<file path="config.mk">
export PLATFORM = asap7
export DESIGN_NAME = cam_16b8b
export DESIGN_NICKNAME = d
export VERILOG_FILES = /design/src/rtl/cam_pkg.sv /design/src/rtl/cam_hblank_timer.sv /design/src/rtl/cam_16b8b.sv
export SDC_FILE = /design/constraint.sdc
export NUM_CORES = 1
export LEC_CHECK = 0
export BUFFER_PORTS_ARGS = -buffer_cell BUFx2_ASAP7_75t_R
export CORE_ASPECT_RATIO = 0.9
export CORE_MARGIN = 3
export CORE_UTILIZATION = 52
export CORNER = BC
export CTS_CLUSTER_SIZE = 12
export DETAILED_ROUTE_END_ITERATION = 10
export PLACE_DENSITY = 0.8
export REMOVE_ABC_BUFFERS = 1
export SYNTH_ARGS = -nofsm -noshare
export SYNTH_HDL_FRONTEND = slang
export SYNTH_SLANG_ARGS = --single-unit
</file>
<file path="constraint.sdc">
# times in ps, capacitances in fF
create_clock -name pixel_clk -period 210 [get_ports pixel_clk]
set_input_delay 10.5 -clock pixel_clk [delete_from_list [all_inputs] [get_ports pixel_clk]]
set_output_delay 10.5 -clock pixel_clk [all_outputs]
set_load 0.5 [all_outputs]
</file>
<file path="src/rtl/cam_pkg.sv">
// Shared definitions for the camera byte-interface blocks (16b->8b transmitter
// and the matching 8b->16b receiver).
//   cam_state_t     : 2-bit transmitter state; the state names what is on the
//                     byte outputs during the current cycle.
//   HBLANK_MIN_DEF  : default minimum horizontal blanking gap, in cycles.
//   LINE_PIXELS_DEF : default expected pixels per line.
package cam_pkg;

    typedef enum logic [1:0] {
        ST_IDLE  = 2'd0,   // nothing on the bus, waiting for a pixel
        ST_HI    = 2'd1,   // high byte on data_o
        ST_LO    = 2'd2,   // low byte on data_o
        ST_BLANK = 2'd3    // enforced horizontal blanking
    } cam_state_t;

    localparam int HBLANK_MIN_DEF  = 4;
    localparam int LINE_PIXELS_DEF = 640;

endpackage

</file>
<file path="src/rtl/cam_hblank_timer.sv">
// Loadable down-counter that times the horizontal blanking interval.
//   pixel_clk : clock, rising edge
//   rst       : asynchronous active-high reset (count -> 0)
//   load      : load load_val into the counter (has priority over tick)
//   tick      : decrement by one (holds at zero)
//   load_val  : value to load
//   done      : count is 1, i.e. this is the final blanking cycle
module cam_hblank_timer #(
    parameter int W = 8
) (
    input  logic         pixel_clk,
    input  logic         rst,
    input  logic         load,
    input  logic         tick,
    input  logic [W-1:0] load_val,
    output logic         done
);

    logic [W-1:0] cnt;

    // NOTE: sequential state is always written with non-blocking assignments so
    // every flop samples pre-edge values regardless of process evaluation order.
    always_ff @(posedge pixel_clk or posedge rst) begin
        if (rst) begin
            cnt <= '0;
        end else if (load) begin
            cnt <= load_val;
        end else if (tick && cnt != '0) begin
            cnt <= cnt - 1'b1;
        end
    end

    assign done = (cnt == W'(1));

endmodule

</file>
<file path="src/rtl/cam_16b8b.sv">
// 16-bit pixel to 8-bit byte-stream serializer, high byte first, with a
// data-enable strobe, enforced horizontal blanking after every line and sticky
// underrun / line-length error flags.
//   pixel_clk      : clock, rising edge
//   rst            : asynchronous active-high reset
//   data_i         : pixel word, [15:8] sent first
//   data_valid_i   : data_i valid
//   data_last_i    : data_i is the last pixel of the line
//   data_ready_o   : block accepts data_i this cycle (transfer = valid & ready)
//   data_o         : output byte, 8'h00 whenever data_de_o is low
//   data_de_o      : data_o carries a byte
//   hblank_o       : enforced blanking interval in progress
//   err_underrun_o : sticky, source stalled mid-line
//   err_len_o      : sticky, a line ended with a pixel count != LINE_PIXELS
module cam_16b8b
    import cam_pkg::*;
#(
    parameter int HBLANK_MIN  = HBLANK_MIN_DEF,
    parameter int LINE_PIXELS = LINE_PIXELS_DEF,
    parameter int CNT_W       = 10
) (
    input  logic        pixel_clk,
    input  logic        rst,
    input  logic [15:0] data_i,
    input  logic        data_valid_i,
    input  logic        data_last_i,
    output logic        data_ready_o,
    output logic [7:0]  data_o,
    output logic        data_de_o,
    output logic        hblank_o,
    output logic        err_underrun_o,
    output logic        err_len_o
);

    cam_state_t       state, state_d;
    logic [7:0]       lo_q;
    logic             last_q;
    logic [CNT_W-1:0] pix_cnt;
    logic [7:0]       data_d;
    logic             transfer;
    logic             take;         // capture a new pixel this cycle
    logic             line_end;     // leaving the low byte of the last pixel
    logic             set_underrun;
    logic             blank_load;
    logic             blank_tick;
    logic             blank_done;

    // Ready only when the next cycle is free for a new high byte: from IDLE, or
    // back-to-back out of a low byte that does not close the line.
    assign data_ready_o = !rst && (state == ST_IDLE || (state == ST_LO && !last_q));
    assign transfer     = data_valid_i && data_ready_o;

    // Strobes decode straight from the state register, so reset clears them
    // asynchronously along with the state.
    assign data_de_o = (state == ST_HI) || (state == ST_LO);
    assign hblank_o  = (state == ST_BLANK);

    // NOTE: every signal driven here gets a default before the case statement,
    // so no path leaves one unassigned and no latch is inferred.
    always_comb begin
        state_d      = state;
        data_d       = 8'h00;
        take         = 1'b0;
        line_end     = 1'b0;
        set_underrun = 1'b0;
        blank_load   = 1'b0;
        blank_tick   = 1'b0;
        case (state)
            ST_IDLE: begin
                if (transfer) begin
                    state_d = ST_HI;
                    data_d  = data_i[15:8];
                    take    = 1'b1;
                end
            end
            ST_HI: begin
                state_d = ST_LO;
                data_d  = lo_q;
            end
            ST_LO: begin
                if (last_q) begin
                    state_d    = ST_BLANK;
                    line_end   = 1'b1;
                    blank_load = 1'b1;
                end else if (transfer) begin
                    state_d = ST_HI;
                    data_d  = data_i[15:8];
                    take    = 1'b1;
                end else begin
                    // Source stalled mid-line; the line resumes from IDLE.
                    state_d      = ST_IDLE;
                    set_underrun = 1'b1;
                end
            end
            ST_BLANK: begin
                blank_tick = 1'b1;
                if (blank_done) state_d = ST_IDLE;
            end
            default: state_d = ST_IDLE;
        endcase
    end

    always_ff @(posedge pixel_clk or posedge rst) begin
        if (rst) begin
            state          <= ST_IDLE;
            data_o         <= 8'h00;
            lo_q           <= 8'h00;
            last_q         <= 1'b0;
            pix_cnt        <= '0;
            err_underrun_o <= 1'b0;
            err_len_o      <= 1'b0;
        end else begin
            state  <= state_d;
            data_o <= data_d;
            if (take) begin
                lo_q   <= data_i[7:0];
                last_q <= data_last_i;
                // Saturate rather than wrap so an overlong line is still flagged.
                if (pix_cnt != {CNT_W{1'b1}}) pix_cnt <= pix_cnt + 1'b1;
            end
            if (line_end) begin
                if (pix_cnt != CNT_W'(LINE_PIXELS)) err_len_o <= 1'b1;
                pix_cnt <= '0;
            end
            if (set_underrun) err_underrun_o <= 1'b1;
        end
    end

    cam_hblank_timer #(.W(8)) u_hblank_timer (
        .pixel_clk (pixel_clk),
        .rst       (rst),
        .load      (blank_load),
        .tick      (blank_tick),
        .load_val  (8'(HBLANK_MIN)),
        .done      (blank_done)
    );

endmodule
</file>
## Word level (Yosys, flattened, before mapping)

Index checks and enable logic that the tools add are counted.

| cells by class | value |
|---|---|
| $add $sub $neg | 2 |
| equality and inequality tests | 8 |
| multiplexer cells | 22 |
| reduce and logical (&&, ||, !) cells | 16 |

Operator list:

| kind | count |
|---|---|
| $mux W8 | 4 |
| $mux W10 | 3 |
| $pmux W8 S3 | 1 |
| $ne A10 B10 Y1 const B | 2 |
| $add A10 B1 Y10 const B | 1 |
| $mux W1 | 9 |
| $eq A8 B1 Y1 const B | 1 |
| $pmux W2 S4 | 1 |
| $reduce_bool A8 Y1 | 1 |
| $sub A8 B1 Y8 const B | 1 |
| $mux W2 | 3 |
| $reduce_and A2 Y1 | 3 |
| $reduce_bool A2 Y1 | 3 |
| $eq A2 B2 Y1 const B | 2 |
| $logic_and A1 B1 Y1 | 4 |
| $eq A2 B1 Y1 const B | 1 |
| $logic_not A1 Y1 | 2 |
| $logic_not A2 Y1 | 1 |
| $logic_or A1 B1 Y1 | 2 |
| $ne A2 B1 Y1 const B | 1 |
| $ne A2 B2 Y1 const B | 1 |
| $pmux W1 S2 | 1 |

| word-level totals | value |
|---|---|
| flip-flop bits (word level) | 39 |
| bits of input ports | 20 |
| output and inout bits | 13 |
| logic and storage cells | 56 |

## Logic depth before layout (Yosys ltp)

Gate-level depths: netlist of run 1.

| logic depth | value |
|---|---|
| depth in word-level cells | 10 |
| mapped depth | 6 |
| depth with buffers taken out | 5 |

## By module

A second synthesis of run 1 with hierarchy kept.

| second synthesis, totals | value |
|---|---|
| cells, all modules | 220 |
| area, all modules | 31.143 µm² |

By module, submodules not included:

| module | times used | cells an instance | area an instance (µm²) |
|---|---|---|---|
| cam_16b8b | 1 | 162 | 23.153 |
| cam_hblank_timer | 1 | 58 | 7.990 |

## Worst setup path before layout of run 1

No wires, ideal clock.

| path | value |
|---|---|
| path type | in2reg |
| start | input port rst |
| end | register pix_cnt[6] |
| data arrival time | 209.8 ps |
| data required time | 195.3 ps |
| slack | -14.5 ps |
| stages | 5 |
| path buffers | 1 |
| cell sequence | INVx1 -> AND4x1 -> BUFx3 -> AND5x1 -> AO211x2 |

| on the way | value |
|---|---|
| word-level cells in the longest chain between the ends | 8 |

Ends and longest elaborated chain:

| element | line | text |
|---|---|---|
| from (decl) | cam_16b8b.sv:23 | `input logic rst,` |
| $logic_not A1 Y1 (no source line) (*) | -- |  |
| $logic_and A1 B1 Y1 (*) | cam_16b8b.sv:50 | `assign data_ready_o = !rst && (state == ST_IDLE \|\| (state == ST_LO && !last_q));` |
| $logic_and A1 B1 Y1 (*) | cam_16b8b.sv:51 | `assign transfer = data_valid_i && data_ready_o;` |
| $mux W1 (*) | cam_16b8b.sv:70, cam_16b8b.sv:85 |  |
| $mux W1 | cam_16b8b.sv:81 | `if (last_q) begin` |
| $pmux W1 S2 (*) | cam_16b8b.sv:68 | `case (state)` |
| $reduce_bool A2 Y1 (no source line) (*) | -- |  |
| $reduce_and A2 Y1 (no source line) (*) | -- |  |
| to (signal assigned) | cam_16b8b.sv:119 | `if (pix_cnt != {CNT_W{1'b1}}) pix_cnt <= pix_cnt + 1'b1;` |
| to (decl) | cam_16b8b.sv:38 | `logic [CNT_W-1:0] pix_cnt;` |

Every way passes the cells marked *; elsewhere a longest branch is shown, timed or not.
A chain may end at the register's enable or synchronous reset.

## Final worst setup path of run 1

| path | value |
|---|---|
| start | register state[1] |
| end | register data_o[7] |

| on the way | value |
|---|---|
| word-level cells in the longest chain between the ends | 8 |
| elaborated cells between the ends (all ways) | 10 |

Ends and longest elaborated chain:

| element | line | text |
|---|---|---|
| from (decl) | cam_16b8b.sv:35 | `cam_state_t state, state_d;` |
| from (signal assigned) | cam_16b8b.sv:113 | `state <= state_d;` |
| $eq A2 B2 Y1 | cam_16b8b.sv:50, cam_16b8b.sv:68 |  |
| $logic_and A1 B1 Y1 | cam_16b8b.sv:50 |  |
| $logic_or A1 B1 Y1 | cam_16b8b.sv:50 |  |
| $logic_and A1 B1 Y1 | cam_16b8b.sv:50 |  |
| $logic_and A1 B1 Y1 | cam_16b8b.sv:51 |  |
| $mux W8 | cam_16b8b.sv:70, cam_16b8b.sv:85 |  |
| $mux W8 | cam_16b8b.sv:81 |  |
| $pmux W8 S3 (*) | cam_16b8b.sv:68 |  |
| via data_d[7] | cam_16b8b.sv:39 | `logic [7:0] data_d;` |
| to (signal assigned) | cam_16b8b.sv:114 | `data_o <= data_d;` |
| to (decl) | cam_16b8b.sv:28 | `output logic [7:0] data_o,` |

The timed path passes the listed nets; every way through them passes the cells marked *.

==> reports/qor.yml, run 1 <==
status: "finished clean"
finalNonFillerCells: 355
drive_above_1_share_pct: 38.7
overflow: 0
wirelength_um: 601
dp.cells: 324
antennaDiodeCount: 0
cts_buffer_depth: 2
power_density_nw_per_um2: 28100
dp_hpwl_um: 443
clock-root-buffer: "BUFx2"
placed_cell_area_um2: 35.1
worst_ir_drop_vdd_mv: 5.33
final_nets: 324
tightest_slew_ps: 95.2
synth_warnings: 1
period_share_pct: 92.3
core-area_um2: 53.2
clock.fmax_ghz: 5.16
required_ps: 237
relSlewSlack_pct: 70.3
drtIter0Drc: 47
grt_max_degree: 40
synth_most_common_cell: "DFFASRHQNx1"
cts_buffers: 5
skew_ps: 3.39
synthArstFlopShare_pct: 100
final_area_um2: 37.6
num_rows: 25
hold_viol_final: 0
grt_pass1_wl_um: 926
syn_inst: 201
power_uw: 1060
synth_common_cells: "DFFASRHQNx1, INVx1, OA21x2, OR2x2"
avgSynthCellArea_um2: 0.146
syn_area_um2: 29.3
setup_viol: 0
cp_max_fo: 16
port_buffers: 32
rsz0062_at_grt: "false"
max_cap_viol_count: 0
critical_path_arrival_ps: 220
wl_per_cell_um: 1.69
synth_top_cells_by_area: "DFFASRHQNx1, INVx1, OA21x2"
fillers: 264
grt_pass1_vias: 1880
vias_per_cell: 6.12
path_clk_slew_ps: 26
cts-htree-levels: 2
num_io_pins: 33
dr.pass1.iters: 3
route.detailed.drc: 0
clock_latency_ps: 39
seq_area_frac_synth_pct: 50.4
cts.sinks: 39
synth_top_area_share_pct: 50.4
synth_cell_types: 33
cts.repair.resized: 0
synth-seq-cells: 39
synthToLayoutAreaGrowth_pct: 28.2
period_minus_slack_ps: 194
start_util_pct: 55.1
dieArea_um2: 183
hp-class: "primary input to asynchronous set/reset pin"
drv_slew: 0
end_kind: "flop"
die_w_um: 13.9
grt.total_usage_pct: 3.88
dr_total_vias: 2174
cts_setup_buffers: 0
critPathKind: "flop to flop"
gp_congestion: 0.544
utilization_pct: 70.7
cts_tree: "done"
die_y_um: 13.1
ys.flop_type: "DFFASRHQNx1"
ant_nets: 0
leakage_uw: 0.0184
synth_top_area_cell: "DFFASRHQNx1"
startpoint_type: "flop"
==> cell usage in the layout, fill, tap and decap left out, types with 3 or more instances in the layout <==
cell         Yosys  routed
AOI211x1         3       3
AOI21x1          4       4
AND4x1           9       9
INVx1           35      35
OA21x2          12      12
AND3x1           9       9
BUFx2            4      60
BUFx3            4      12
TIEHIx1          1      39
OR2x2           12      12
NOR2x1           5       5
OR5x1            3       3
AO21x1           7       7
DFFASRHQNx1     39      39
OR3x1            8       8
OAI21x1          4       4
AO32x1           9       9
NAND2x1          6       6
AND2x2           8       8
==> logic make-up after synthesis <==
logic type      after synthesis  share of synthesized area [%]
buf+inv                      45                           8.05
other cells                   1                          0.149
xor+xnor                      2                           1.09
flops                        39                           50.4
compound gates               44                           17.6
simple gates                 70                           22.7
==> layer usage <==
layer  global-route usage, %  routed length, um  vias to the layer above
M1                         -                  -                      854
M2                      9.24                239                     1155
M3                      6.98                272                      146
M4                      1.50                 69                       19
M5                      1.16                 18                        0
M6                         0                  0                        0
M7                         0                  0                        -
==> worst paths after layout <==
| check | start | endpoint | slack, ps | depth (start not counted) |
|---|---|---|---|---|
| max | state[1] | data_o[7] | 16 | 4 |
| min | rst | state[1] | 1 | 3 |
| max reg2reg | state[1] | data_o[7] | 16 | 4 |
| min reg2reg | err_len_o | err_len_o | 38 | 1 |
| max in group asynchronous | rst | u_hblank_timer.cnt[3] | 176 | 3 |
| min in group pixel_clk | data_i[8] | data_o[0] | 3 | 4 |
==> metrics by stage <==
step	setup TNS, ps	worst slack, ps	hold slack, ps
finish	0	16.2	1.38
global route	0	13.0	0.331
CTS	0	18.3	0.322
detailed placement	0	20.7	24.1
global placement	0	24.7	23.9
floorplan	-656	-50.9	12.1
==> state kept, by name (all words and copies together) (netlist names) <==
name and count:
pix_cnt 10, data_o 8, lo_q 8, u_hblank_timer.cnt 8
state 2, err_len_o 1, err_underrun_o 1, last_q 1
==> area by class of cell <==
cell class,instances,area (um2),share of cell area (%)
flip-flops and latches,39,14.8,39.3
multi-input cells,116,12.1,32.3
repair buffers,67,5.06,13.5
tie cells,39,1.71,4.54
inverters,36,1.60,4.27
well taps,50,1.46,3.88
clock buffers,7,0.773,2.06
clock inverters,1,0.0729,0.194
==> power breakdown <==
| part | internal (uW) | switching (uW) |
|---|---|---|
| sequential | 344 | 51.1 |
| combinational | 247 | 234 |
| clock | 88.4 | 94.0 |
| total | 679 | 379 |
==> timing repair <==
item | CTS | global route
endpoints found under the setup margin | 0 | 0
hold endpoints to repair | 17 | 1
hold buffers | 22 | 1
==> worst max-delay path, cell delays in order, from the launching register on <==
cell and delay (ps):
DFFASRHQNx1 58, OR2x2 24, AND4x1 43, BUFx3 31
AO32x1 23
(Power assumes the default switching activity.)
==> inputs of run 2 (changes only) <==
ABC_AREA = 1   (was default)
TNS_END_PERCENT = 30   (was default)
==> run 2 against run 1 <==
Against the previous run: final area increased by 5.3%; largest cell class unchanged; critical endpoint is now pix_cnt[5]; sequential share of layout area is 2.0 points lower; clock skew rose by 0.93 ps; die area up 2.0%; register-to-register slack better by 5 ps; synthesized area grew 3.7%; highest routed layer unchanged; worst setup slack gained 5.3 ps; via count grew 0.55%; cell count is 7.3% higher; first-iteration DRC count fell by 28%; sequential power is 4% higher.
==> reports/qor.yml, run 2 <==
port_buffers: 32  # unchanged
cts_buffer_depth: 2  # unchanged
synthToLayoutAreaGrowth_pct: 30.2
cts.sinks: 39  # unchanged
power_density_nw_per_um2: 28600  # +1.8%
grt_max_degree: 24  # -40%
drv_slew: 0  # unchanged
drive_above_1_share_pct: 36.3  # -2.4 points
antennaDiodeCount: 0  # unchanged
cts_buffers: 5  # unchanged
cts-htree-levels: 2  # unchanged
critical_path_arrival_ps: 216  # -5 ps
avgSynthCellArea_um2: 0.144  # -1.2%
power_uw: 1130  # +7.2%
ant_nets: 0  # unchanged
finalNonFillerCells: 381  # +7.3%
period_minus_slack_ps: 188  # -5.31 ps
synth_top_area_share_pct: 48.6  # -1.8 points
num_rows: 25  # unchanged
tns_ps: 0  # unchanged
largest-register: "pix_cnt"
wl_m2_um: 252  # +5.4%
period_share_pct: 89.7  # -2.5 points
clock-root-buffer: "BUFx2"
hold_viol_final: 0  # unchanged
cp_max_fo: 8  # -8
start_util_pct: 56.4  # +1.3 points
synth_top_cells_by_area: "DFFASRHQNx1, NAND2x1, INVx1"
rsz0062_at_grt: "false"
final_common_cell: "BUFx2"
skew_ps: 4.32  # +0.927 ps
grt_pass1_wl_um: 1060  # +14%
dr_total_vias: 2186  # +0.55%
wl_per_cell_um: 1.69  # -0.47%
dp.cells: 333  # +2.8%
max_cap_viol_count: 0  # unchanged
status: "finished clean"
dp_hpwl_um: 451  # +1.8%
wirelength_um: 642  # +6.8%
cts.repair.resized: 0  # unchanged
dr.pass1.iters: 4  # +1
final_nets: 350  # +8.0%
num_io_pins: 33  # unchanged
core-area_um2: 53.9  # +1.4%
clock.fmax_ghz: 5.31  # +2.8%
drtIter0Drc: 34  # -28%
startpoint_type: "flop"
leakage_uw: 0.0188  # +2.4%
path_clk_slew_ps: 30  # +3 ps
wl_m3_um: 305  # +12%
dr_wl_m4_um: 60  # -13%
holdWs_ps: 3.39  # +2.01 ps
end_kind: "flop"
syn_area_um2: 30.4  # +3.7%
synth_cell_types: 27  # -18%
relSlewSlack_pct: 66.1  # -4.1 points
synth_warnings: 1  # unchanged
vias_per_cell: 5.74  # -6.3%
hp-class: "primary input to flop"
route.detailed.drc: 0  # unchanged
dieArea_um2: 186  # +2.0%
gp_congestion: 0.535  # -1.6%
grt.total_usage_pct: 4.37  # +0.49 points
tightest_slew_ps: 108  # +13.2 ps
required_ps: 237  # about the same
cts_tree: "done"
largest_register_ffs: 10  # unchanged
synthArstFlopShare_pct: 100  # unchanged
synth_common_cells: "DFFASRHQNx1, INVx1, NAND2x1"
ys.flop_type: "DFFASRHQNx1"
synth_top_area_cell: "DFFASRHQNx1"
clock_latency_ps: 40  # about the same
die_y_um: 13.3  # +0.99%
synth-seq-cells: 39  # unchanged
syn_inst: 211  # +5.0%
grt_pass1_vias: 2164  # +15%
layout_common_cells: "BUFx2, INVx1, DFFASRHQNx1, TIEHIx1, NAND2x1"
worst_ir_drop_vdd_mv: 6.72  # +26%
critPathKind: "flop to flop"
setup_viol: 0  # unchanged
seq_area_frac_synth_pct: 48.6  # -1.8 points
die_w_um: 14.1  # +1.0%
overflow: 0  # unchanged
==> run 2: cell count changes after synthesis, sizes merged, moves of 8 or more <==
cell   before  now
AO21        7   15
OR3        10    0
AND3       10    1
NOR2        5   20
NAND2       6   27
OAI21       4   13
OR2        13    1
==> run 2: critical path, cell delays in order (launching register included) <==
cell,delay [ps]
DFFASRHQNx1,60
NOR2x2,23
NAND2x2,19
NOR2x2,16
AOI21x1,14
BUFx3,23
NAND2x1,10
OAI21x1,6
==> run 2: area by class of cell <==
class | count | area (um2)
repair buffers | 77 | 5.74
clock buffers | 5 | 0.365
tie cells | 39 | 1.71
clock inverters | 3 | 0.233
fillers | 265 | 14.3
flip-flops and latches | 39 | 14.8
well taps | 50 | 1.46
inverters | 42 | 1.90
multi-input cells | 126 | 13.4
==> run 2: cells by family (layout without fill, tap and decap cells) <==
logic type	after synthesis	in the layout	synth area share, %
compound gates	49	49	17.6
xor+xnor	6	6	3.16
buf+inv	45	127	7.14
simple gates	71	71	23.3
flops	39	39	48.6
other cells	1	39	0.144
==> run 2: final timing paths <==
path / from / to / slack, ps / depth (start not counted)
worst max-delay path: pix_cnt[0] / pix_cnt[5] / 22 / 7
worst min-delay path: data_i[3] / lo_q[3] / 3 / 4
worst max register to register: pix_cnt[0] / pix_cnt[5] / 22 / 7
worst min register to register: err_len_o / err_len_o / 38 / 1
max in group asynchronous: rst / data_o[3] / 140 / 4
min in group asynchronous: rst / state[1] / 6 / 3
==> run 2: layer usage <==
| layer | GRT usage, % | up-vias | part of all wire [%] |
|---|---|---|---|
| M2 | 9.72 | 1175 | 39 |
| M7 | 0 | - | 0 |
| M3 | 8.75 | 137 | 48 |
| M1 | - | 858 | - |
| M4 | 1.38 | 16 | 9.3 |
| M5 | 1.28 | 0 | 3.7 |
| M6 | 0 | 0 | 0 |
==> run 2: stage by stage <==
step / cell area, um2 / worst slack (ps) / util [%]
after global routing: 39.6 / 13.9 / 73.4
final: 39.6 / 21.6 / 73.4
after CTS: 39.6 / 22.5 / 73.4
after floorplan: 31.8 / -0.767 / -
after detailed placement: 36.1 / 26.7 / 66.9
after global placement: 36.1 / 28.1 / 66.9
==> run 2: power breakdown <==
group	switching [uW]	total [uW]	internal, uW
logic	331	583	252
registers	58.7	411	352
clock network	99.8	141	40.9
total	490	1130	644
==> run 2: timing repair <==
action,CTS,global route
hold endpoints to repair,33,0
hold buffers,40,0
setup buffers,0,0
==> inputs of run 3 (changes only) <==
BUFFER_PORTS_ARGS = default   (was -buffer_cell BUFx2_ASAP7_75t_R)
CORE_UTILIZATION = 56   (was 52)
DONT_BUFFER_PORTS = 1   (was default)
PLACE_DENSITY = 0.79   (was 0.8)
==> run 3 against run 2 <==
Against the previous run: cell count down 3.4%; hold slack got worse by 0.16 ps; utilization grew 0.83 points; register-to-register slack lost 11 ps; clock power about the same; sequential cell count unchanged; non-clock buffer count down 13; fmax decreased by 5.5%; largest cell class unchanged; die area shrank 4.0%; sequential power barely moved; critical path depth is 2 higher; routed wire length decreased by 3.1%.
==> reports/qor.yml, run 3 (synthesis results as in run 2) <==
status: "finished clean"
clock-root-buffer: "BUFx2"
clock_latency_ps: 40  # about the same
clock.fmax_ghz: 5.01  # -5.5%
setup_viol: 0  # unchanged
drive_above_1_share_pct: 33.6  # -2.6 points
worstReg2RegEnd: "data_o[5]"
route.detailed.drc: 0  # unchanged
post-place-ws_ps: 27.3  # +0.676 ps
p_comb_share_pct: 52.7  # +1.3 points
start_util_pct: 58.4  # +2.0 points
gp_congestion: 0.515  # -3.7%
ant_nets: 0  # unchanged
grt_max_degree: 22  # -8.3%
period_share_pct: 95.0  # +5.3 points
cp_cell_sequence: "INVx3 -> NOR2x1 -> NAND3x2 -> INVx1 -> BUFx3 -> AOI22x1 -> BUFx2 -> NOR2x1 -> BUFx2"
startpoint: "state[0]"
finalNonFillerCells: 368  # -3.4%
grt_pass1_wl_um: 995  # -6.0%
wirelength_um: 622  # -3.1%
drv_slew: 0  # unchanged
tightest_slew_ps: 56.5  # -51.8 ps
swShare_pct: 42.5  # -0.67 points
cts.sinks: 39  # unchanged
cts_tree: "done"
period_minus_slack_ps: 199  # +11.0 ps
final_nets: 337  # -3.7%
cts_buffers: 5  # unchanged
seqPwrFrac_pct: 35.4  # -0.8 points
layout_common_cells: "BUFx2, INVx1, DFFASRHQNx1, TIEHIx1, NAND2x1"
critPathKind: "flop to flop"
finalWorstSetupSlack_ps: 10.5  # -11.0 ps
num_io_pins: 33  # unchanged
vias_per_cell: 5.76  # +0.36%
end_kind: "flop"
leakage_uw: 0.0183  # -2.9%
switchingPower_uw: 493  # +0.63%
power_density_nw_per_um2: 30000  # +4.6%
dp_hpwl_um: 427  # -5.3%
die_w_um: 13.8  # -2.1%
dr.pass1.iters: 4  # unchanged
drtIter0Drc: 46  # +35%
dp.cells: 304  # -8.7%
required_ps: 250  # +12 ps
worst_ir_drop_vdd_mv: 6.34  # -5.7%
reg2reg_slack_ps: 11  # -11 ps
port_buffers: 0  # -100%
reg2reg_from: "state[0]"
startpoint_type: "flop"
antennaDiodeCount: 0  # unchanged
cts-htree-levels: 2  # unchanged
max_cap_viol_count: 0  # unchanged
largest_register_ffs: 10  # unchanged
cp.depth: 9  # +2
endpoint: "data_o[5]"
cp_max_fo: 11  # +3
rsz0062_at_grt: "false"
grt_pass1_vias: 1994  # -7.9%
overflow: 0  # unchanged
cts.repair.resized: 0  # unchanged
critPathTopFamily: "buffers and inverters"
die_y_um: 13.0  # -2.0%
dieArea_um2: 179  # -4.0%
relSlewSlack_pct: 82.3  # +16 points
core-area_um2: 52.1  # -3.4%
hp-class: "primary input to flop"
cts_buffer_depth: 2  # unchanged
dr_total_vias: 2119  # -3.1%
num_rows: 25  # unchanged
synthToLayoutAreaGrowth_pct: 27.2
skew_ps: 4.07  # -0.249 ps
wl_per_cell_um: 1.69  # +0.31%
hold_viol_final: 0  # unchanged
cp_slowest_stage_delay_ps: 53  # -7 ps
largest-register: "pix_cnt"
rr_worst_depth: 9  # +2
p_clk_share_pct: 12.0  # -0.4 points
p_int_uw: 666  # +3.4%
crit_path_top_delay_cell: "DFFASRHQNx1"
critical_path_arrival_ps: 239  # +23 ps
cts_setup_buffers: 0  # unchanged
crit_buf_inv: 5  # +4
path_clk_slew_ps: 27  # -3 ps
grt.total_usage_pct: 4.33  # -0.036 points
final_common_cell: "BUFx2"
-- run 3: cell count changes in the layout (fill, tap and decap cells not counted), sizes merged --
cell | before | now
BUF | 82 | 69
-- run 3: area by class of cell --
cell class                      count  area (um2)
Multi-Input combinational cell    126        13.4
Timing Repair Buffer               64        4.84
Fill cell                         258        13.4
Sequential cell                    39        14.8
Tap cell                           50        1.46
Clock inverter                      3       0.233
Inverter                           42        1.90
Clock buffer                        5       0.365
Tie cell                           39        1.71
-- run 3: worst register-to-register path, delay by kind of cell (launching register included) --
| family | cells | stage delay, ps |
|---|---|---|
| buffers and inverters | 5 | 85 |
| DFF | 1 | 53 |
| and+or+nand+nor | 3 | 46 |
| AOI/OAI and AO/OA | 1 | 16 |
-- run 3: worst min path at each step --
stage                endpoint  cells after the start         start  slack [ps]
CTS                 data_o[3]                      5    data_i[11]           2
finish              data_o[4]                      5    data_i[12]           3
global route        data_o[2]                      3  data_valid_i           2
floorplan           data_o[3]                      2    data_i[11]          11
global placement    data_o[3]                      2    data_i[11]          11
detailed placement  data_o[3]                      2    data_i[11]          12
-- run 3: through the flow --
step / instance area (um2) / TNS [ps] / utilization [%] / hold slack (ps) / power [uW]
after floorplan: 31.8 / -5.12 / - / 10.7 / 866
after global placement: 34.0 / 0 / 65.3 / 11.3 / 931
after detailed placement: 34.0 / 0 / 65.3 / 12.0 / 937
after CTS: 38.7 / 0 / 74.2 / 1.98 / 1160
after global routing: 38.7 / 0 / 74.2 / 1.69 / 1210
final: 38.7 / 0 / 74.2 / 3.23 / 1160
-- run 3: timing repair --
item	CTS	global route
hold endpoints to repair	38	0
hold buffers	56	0
setup endpoints to repair	0	0
-- run 3: metal layers --
metal / GRT usage (%) / routed length (um) / vias up
M1: - / - / 832
M6: 0 / 0 / 0
M4: 1.50 / 57 / 25
M7: 0 / 0 / -
M3: 8.59 / 292 / 132
M2: 9.46 / 243 / 1130
M5: 1.48 / 28 / 0
-- run 3: power groups by stage --
stage | clock network (uW) | registers (uW) | logic (uW)
floorplan | 0 | 412 | 454
global placement | 0 | 416 | 515
detailed placement | 0 | 417 | 521
CTS | 142 | 409 | 607
global route | 149 | 414 | 644
finish | 139 | 410 | 610
